==> src/rtl/gray_to_bin.sv <==
// gray_to_bin
//   Converts a reflected-binary (Gray) code word to natural binary.
//   A combinational result is available in the same cycle. A registered,
//   valid-qualified result follows one cycle later. Consecutive valid words
//   that differ in more than one bit are flagged as illegal Gray steps.
//
// Ports
//   clk         in   1      rising-edge clock
//   rst         in   1      synchronous reset, active-high
//   gray        in   WIDTH  Gray-coded input word
//   gray_valid  in   1      gray is valid this cycle
//   binary      out  WIDTH  combinational binary of gray (ignores rst/valid)
//   bin_q       out  WIDTH  registered binary of the last valid gray
//   bin_valid   out  1      one-cycle pulse: bin_q updated this cycle
//   step_err    out  1      registered; illegal Gray step, only with bin_valid
module gray_to_bin #(
    parameter int WIDTH = 3
) (
    input  logic             clk,
    input  logic             rst,
    input  logic [WIDTH-1:0] gray,
    input  logic             gray_valid,
    output logic [WIDTH-1:0] binary,
    output logic [WIDTH-1:0] bin_q,
    output logic             bin_valid,
    output logic             step_err
);

    localparam logic [WIDTH-1:0] ZERO = {WIDTH{1'b0}};
    localparam logic [WIDTH-1:0] ONE  = WIDTH'(1'b1);

    // Prefix XOR from the MSB down: each binary bit folds in one more Gray bit.
    function automatic logic [WIDTH-1:0] gray_decode(input logic [WIDTH-1:0] g);
        logic [WIDTH-1:0] b;
        b = g;
        for (int i = WIDTH - 2; i >= 0; i--) begin
            b[i] = b[i+1] ^ g[i];
        end
        return b;
    endfunction

    // True when more than one bit is set. Clearing the lowest set bit leaves
    // something behind only if a second bit was set.
    function automatic logic multi_bit(input logic [WIDTH-1:0] d);
        return ((d & (d - ONE)) != ZERO);
    endfunction

    logic [WIDTH-1:0] binary_s;
    logic             step_err_s;
    logic [WIDTH-1:0] bin_q_r;
    logic             bin_valid_r;
    logic             step_err_r;
    logic [WIDTH-1:0] prev_gray_r;
    logic             prev_ok_r;

    // Same-cycle Gray decode.
    always_comb begin
        binary_s = gray_decode(gray);
    end

    // Step check against the previous accepted word. No previous word means no error.
    always_comb begin
        step_err_s = 1'b0;
        if (gray_valid && prev_ok_r) begin
            step_err_s = multi_bit(gray ^ prev_gray_r);
        end else begin
            step_err_s = 1'b0;
        end
    end

    // Output registers and previous-word store. Reset drops a coincident valid.
    always_ff @(posedge clk) begin
        if (rst) begin
            bin_q_r     <= ZERO;
            bin_valid_r <= 1'b0;
            step_err_r  <= 1'b0;
            prev_gray_r <= ZERO;
            prev_ok_r   <= 1'b0;
        end else if (gray_valid) begin
            bin_q_r     <= binary_s;
            bin_valid_r <= 1'b1;
            step_err_r  <= step_err_s;
            prev_gray_r <= gray;
            prev_ok_r   <= 1'b1;
        end else begin
            bin_valid_r <= 1'b0;
            step_err_r  <= 1'b0;
        end
    end

    assign binary    = binary_s;
    assign bin_q     = bin_q_r;
    assign bin_valid = bin_valid_r;
    assign step_err  = step_err_r;

endmodule

==> config.mk <==
export PLATFORM = ihp-sg13g2
export DESIGN_NAME = gray_to_bin
export DESIGN_NICKNAME = d
export VERILOG_FILES = /design/src/rtl/gray_to_bin.sv
export SDC_FILE = /design/constraint.sdc
export NUM_CORES = 1
export LEC_CHECK = 0
export ABC_AREA = 1
export CAP_MARGIN = 20
export CELL_PAD_IN_SITES_DETAIL_PLACEMENT = 1
export CELL_PAD_IN_SITES_GLOBAL_PLACEMENT = 2
export CORE_AREA = 20 20 83 86
export CTS_CLUSTER_DIAMETER = 50
export DETAILED_ROUTE_END_ITERATION = 6
export DIE_AREA = 0 0 103 106
export DONT_BUFFER_PORTS = 1
export HOLD_SLACK_MARGIN = 0.12
export PLACE_DENSITY = 0.52
export SETUP_SLACK_MARGIN = 0.5
export SLEW_MARGIN = 20
export SYNTH_ARGS = -nofsm -noshare
export SYNTH_HDL_FRONTEND = slang
export SYNTH_SLANG_ARGS = --single-unit
==> constraint.sdc <==
create_clock -name clk -period 0.8 [get_ports clk]
set_clock_uncertainty 0.2 [all_clocks]
set_input_delay 0.16 -clock clk [delete_from_list [all_inputs] [get_ports clk]]
set_output_delay 0.16 -clock clk [all_outputs]
set_load 0.05 [all_outputs]
* Word-level counts from Yosys, hierarchy flattened
Index checks and enable logic that the tools add are counted.
** Word-level totals
- Word-level logic and storage cells :: 16
- Bits of input ports :: 6
- Register bits after elaboration :: 9
- Output and inout bits :: 8
** Cells by class
- Bitwise gates (word level) :: 6
- $add $sub $neg :: 1
- Mux-type cells :: 1
- Reduce and logical (&&, ||, !) cells :: 3
** Operator list (count)
- 3-bit AND :: 1
- 3-bit nonzero test :: 1
- 3-bit OR reduction :: 1
- 3-bit by 1-bit subtractor with 3-bit output, second input constant :: 1
- 3-bit XOR :: 1
- 1-bit NOT :: 2
- 1-bit XOR :: 2
- 1-bit logical AND :: 1
- 1-bit two-way mux :: 1

* Longest topological paths before layout
Gate-level depths: netlist of run 1.
- Word-level depth :: 4
- Mapped depth :: 5
- Gate-level depth less buffers :: 5

* Worst setup path after synthesis of run 1
No wires, ideal clock.
- Path type :: input to output
- Start point :: in gray[2]
- End point :: out binary[0]
- Data arrival time :: 0.534 ns
- Slack :: -0.094 ns
- Stages on the path :: 4
- Required time :: 0.440 ns
- Path through :: xnor2_1 > nand2_2 > nand2_2 > inv_1
** Between the ends
- Word-level cells in the longest chain between the ends :: 2
** RTL lines
- start, declared :: RTL line 21 : input logic [WIDTH-1:0] gray,
- 1-bit XOR (2 in series) :: RTL line 37 : b[i] = b[i+1] ^ g[i];
- end, declared :: RTL line 23 : output logic [WIDTH-1:0] binary,
Every way passes these cells.

* Worst setup path in the final report of run 1
- Start point :: in gray[1]
- End point :: out binary[0]
The elaborated chain is that of the path after synthesis.

==> flow_summary.ini, run 1 <==
[flow_run]
cap_violations = 0

[worst_setup_path]
required_ps = 440
critPathMaxStageDelay_ps = 140
endpoint_kind = output pin
path_class = in -> out
cp.arrival_ps = 500
crit_buf_inv = 1
startpoint_type = input pin
crit_chain = xnor2_1, nand2_2, nand2_2, inv_4
crit_path_frequent_cell = nand2_2
worstPathMaxFanout = 4
worst_path_max_delay_cell = xnor2_1
critPathTopFamily = XOR/XNOR gates

[routing]
wl_per_cell_um = 22.34
ant_nets = 0
vias = 295
drc = 0
vias_per_cell = 4.609
dr.first_iter.drc_count = 19
first_pass_iters = 4
wl_um = 1430

[grt]
grt_max_degree = 12
grt.total_usage_pct = 1.975
grt_antenna_before_repair = 0
grt_pass1_wl_um = 2174
gr-total-overflow = 0
grt_pass1_vias = 327

[timing]
setup_viol = 5
finalCritPeriodShare_pct = 107.6
timing.fmax_mhz = 1161
rsz0062_at_grt = yes
hold_viol_final = 8
setup_tns_ps = -117.4
drv_slew = 0
worst_slew_pin_slew_ps = 163.6
fin_crit_ps = 861.0
slew_headroom_pct = 93.48
layout_setup_ws_ps = -60.98
drv_fanout = 0
holdWs_ps = -134.7

[clocking]
worst_skew_pair.late_latency_ps = 150
cts_buffers = 3
clkSlewWorstSetupHoldPaths_ps = 50
cts_root_buf = buf_2
cts.sinks = 8
htreeDepth = 1
tritoncts = done
clockBufferDepth = 2

[yosys]
synth.area.top_cells = dfrbpq_1, o21ai_1, xnor2_1, a21oi_1, inv_1
synth_top_area_share_pct = 54.55
syn_inst = 44
netlist_top_cells_count = dfrbpq_1, inv_1, o21ai_1
syn_area_um2 = 718.5
synth_top_cell_by_area = dfrbpq_1
synth-main-ff-cell = dfrbpq_1
yosys_warnings = 1
synth.distinct_cells = 16
syn_avg_cell_area_um2 = 16.33
seq_area_frac_synth_pct = 54.55
synth_most_common_cell = dfrbpq_1
ys_seq_elements = 8

[place]
post-dp-hpwl_um = 1099
io_buffer_count = 0
place.gp.congestion = 0.4734
pre_cts_ws_ps = -85.00

[pwr]
power_leakage_uw = 0.1763
finalPower_uw = 910.2
ir_drop_v = 0.005390
power_density_nw_per_um2 = 948.3

[floorplan]
dieArea_um2 = 10920
start_util_pct = 19.04
die_h_um = 106
tap_cells = 0
die_x_um = 103
ioPinCount = 14
core_area_um2 = 3774
rows = 16

[cells_and_area]
antennaDiodeCount = 0
final_nets = 71
layout-drive-gt1-share_pct = 32.81
nFillCells = 284
area_delta_synth_final_pct = 33.59

[worst_hold_path]
min_path_type = in -> reg

[status]
status = finished with violations
failed_checks = negative hold slack, negative setup slack
## stage by stage
step / std cells / hold slack [ps] / instance area (µm²) / util (%)
after floorplan: 51 / 18.91 / 876.4 / -
after global placement: 55 / 26.28 / 836.4 / 22.16
after detailed placement: 55 / 25.27 / 836.4 / 22.16
after CTS: 63 / -141.2 / 948.9 / 25.14
after global routing: 64 / -153.1 / 959.8 / 25.43
final: 64 / -134.7 / 959.8 / 25.43
## cells in the final DEF (no fill, tap or decap), types with 2 or more instances in the layout
master,n
buf_1,8
tiehi,8
buf_8,4
nand2_1,3
o21ai_1,5
xnor2_1,3
nand3_1,2
a21oi_1,4
buf_2,3
nor2_1,3
nand2_2,2
dfrbpq_2,7
inv_1,4
## metal layers
metal / vias to the layer above / GRT usage (%) / routed length [µm]
Metal1: 175 / - / -
Metal2: 116 / 5.103 / 849
Metal5: - / 0 / 0
Metal3: 4 / 3.094 / 571
Metal4: 0 / 0 / 10
## worst register-to-register path, stage delays in order (launching register included)
cell	delay, ps
dfrbpq_2	200
xnor2_1	100
nand2_1	50
nand3_1	70
nor2_1	50
## what timing repair did
action | in CTS | in global routing
hold endpoints to repair | 8 | 8
pin swaps | 8 | 0
setup endpoints to repair | 16 | 16
setup buffers | 4 | 1
resized for setup | 4 | 2
## flip-flops by register name, summed over array words and instances, names as in the netlist
| name | cells |
|---|---|
| prev_gray_r | 2 |
| prev_ok_r | 1 |
| bin_q | 3 |
| step_err | 1 |
| bin_valid | 1 |
## where the power goes
part           internal [µW]  switching, µW
combinational           62.4           78.9
sequential               575           17.9
clock                   88.1           88.2
total                    725            185
## kinds of logic (layout without fill, tap and decap cells)
| kind of cell | after synthesis | after routing | share of synthesized area [%] |
|---|---|---|---|
| DFF | 8 | 8 | 54.55 |
| and+or+nand+nor | 11 | 11 | 13.38 |
| buffers and inverters | 9 | 22 | 7.828 |
| other | 1 | 8 | 1.010 |
| AOI/OAI and AO/OA | 11 | 11 | 15.15 |
| xor gates and xnor gates | 4 | 4 | 8.081 |
## area by class of cell
type	count	area, µm²	share of cell area [%]
Sequential cell	8	404.6	42.15
Multi-Input combinational cell	26	263.1	27.41
Clock buffer	4	34.47	3.592
Tie cell	8	58.06	6.049
Timing Repair Buffer	12	159.7	16.64
Inverter	6	39.92	4.159
## path summary, 6_finish.rpt
check                         startpoint                    to  slack, ps  depth (start not counted)
max                              gray[1]             binary[0]        -60                          4
min                                  rst  bin_valid$_SDFF_PP0_       -130                          1
max reg2reg  prev_gray_r[1]$_SDFFE_PP0P_   step_err$_SDFF_PP0_         10                          4
min reg2reg       prev_ok_r$_SDFFE_PP0P_   step_err$_SDFF_PP0_         80                          2
(Power assumes the default switching activity.)
==> run 2: changes to the inputs <==
--- a/constraint.sdc
+++ b/constraint.sdc
@@ -4,2 +4,2 @@
 set_output_delay 0.16 -clock clk [all_outputs]
-set_load 0.05 [all_outputs]
+set_load 0.01 [all_outputs]
==> run 2 against run 1 <==
Critical path depth shrank 3. The flow still finishes with violations (negative hold slack, negative setup slack). Via count grew 2.4%. Worst hold slack lost 7.9 ps. Non-clock buffer count shrank 3.
==> flow_summary.ini, run 2 (synthesized netlist as in run 1, its figures left out) <==
[grt]
metal4_usage_pct = 0.04598
grt_max_degree = 12
grt_pass1_vias = 346
gr-total-overflow = 0
grt_use_metal3_pct = 3.720
grtUsagemetal2_pct = 4.736
busiest_layer = Metal2
grt_antenna_before_repair = 0
grt_pass1_wl_um = 2325
grt.total_usage_pct = 2.090

[routing]
ant_nets = 0
wl_um = 1473
wl_per_cell_um = 24.15
dr.first_iter.drc_count = 10
vias = 302
drc = 0
vias_per_cell = 4.951
first_pass_iters = 2

[cells_and_area]
final_nets = 68
antennaDiodeCount = 0
layout_common_cells = tiehi, dfrbpq_2, buf_1
largest_reg_flops = 3
stdcell_count = 61
layout-drive-gt1-share_pct = 34.43
area_delta_synth_final_pct = 26.26
final_common_cell = tiehi

[worst_setup_path]
critPathTopFamily = flip-flops
crit_chain = buf_8
worst_path_max_delay_cell = dfrbpq_2
required_ps = 440
crit_buf_inv = 1
r2r_start = prev_gray_r[1]$_SDFFE_PP0P_
path_class = reg -> out
critPathMaxStageDelay_ps = 220
worstPathMaxFanout = 2
startpoint_type = register
endpoint_kind = output pin
critPathLaunch = bin_q[2]$_SDFFE_PP0P_
cp.arrival_ps = 450

[timing]
holdWs_ps = -142.6
layout_setup_ws_ps = -14.91
slew_headroom_pct = 95.46
drv_slew = 0
setup_viol = 1
timing.fmax_mhz = 1227
fin_crit_ps = 814.9
rsz0062_at_grt = yes
worst_slew_pin_slew_ps = 113.9
drv_fanout = 0
hold_viol_final = 8
finalCritPeriodShare_pct = 101.9

[clocking]
cts.sinks = 8
tritoncts = done
htreeDepth = 1
clockBufferDepth = 2
cts_root_buf = buf_2
worst_skew_pair.late_latency_ps = 160
clkSlewWorstSetupHoldPaths_ps = 60
cts_buffers = 3

[flow_run]
cap_violations = 0

[worst_hold_path]
min_path_type = in -> reg
hold_start = rst

[pwr]
power_density_nw_per_um2 = 956.0
power_leakage_uw = 0.1763
ir_drop_v = 0.002616
finalPower_uw = 867.3

[place]
dpl.cell_count = 52
io_buffer_count = 0
post-dp-hpwl_um = 1153
place.gp.congestion = 0.4829

[floorplan]
core_area_um2 = 3774
die_h_um = 106
die_x_um = 103
start_util_pct = 19.04
tap_cells = 0
rows = 16
dieArea_um2 = 10920
ioPinCount = 14

[status]
status = finished with violations
failed_checks = negative hold slack, negative setup slack
==> run 2: report_power, final <==
part           total, µW  internal (µW)  switching [µW]
Clock                191           88.4             102
Sequential           586            573            12.9
Combinational       90.9           46.3            44.5
Total                867            708             160
==> run 2: layout make-up <==
| cell class | count | area, µm² |
|---|---|---|
| clock buffer | 4 | 34.47 |
| fill | 292 | 2867 |
| inverter | 6 | 41.73 |
| multi-input combinational | 26 | 268.5 |
| sequential | 8 | 402.8 |
| tie | 8 | 58.06 |
| timing repair buffer | 9 | 101.6 |
==> run 2: what timing repair did <==
action,in CTS,in global routing
endpoints found under the hold margin,8,8
setup buffers,4,1
setup endpoints to repair,16,16
pin swaps,5,6
gates resized for setup,5,6
==> run 2: through the flow <==
stage	setup TNS [ps]	util, %	setup slack, ps	hold slack (ps)	cell area (µm²)
detailed placement	-26.21	20.77	-15.68	25.90	783.8
global route	-179.3	24.04	-89.04	-152.3	907.2
global placement	-12.09	20.77	-12.09	25.96	783.8
finish	-14.91	24.04	-14.91	-142.6	907.2
floorplan	0	-	16.21	18.92	854.6
CTS	-29.34	22.79	-15.87	-148.4	860.0
==> run 2: worst paths after layout <==
kind / depth (start not counted) / endpoint / slack [ps]
hold / removal: 1 / bin_valid$_SDFF_PP0_ / -140
setup / recovery: 1 / bin_q[2] / -10
setup reg to reg: 4 / step_err$_SDFF_PP0_ / 0
hold reg to reg: 2 / step_err$_SDFF_PP0_ / 80
==> run 2: metal layers <==
| metal | wire (µm) | part of all wire (%) |
|---|---|---|
| Metal4 | 7 | 0.48 |
| Metal3 | 740 | 50 |
| Metal5 | 0 | 0 |
| Metal2 | 725 | 49 |
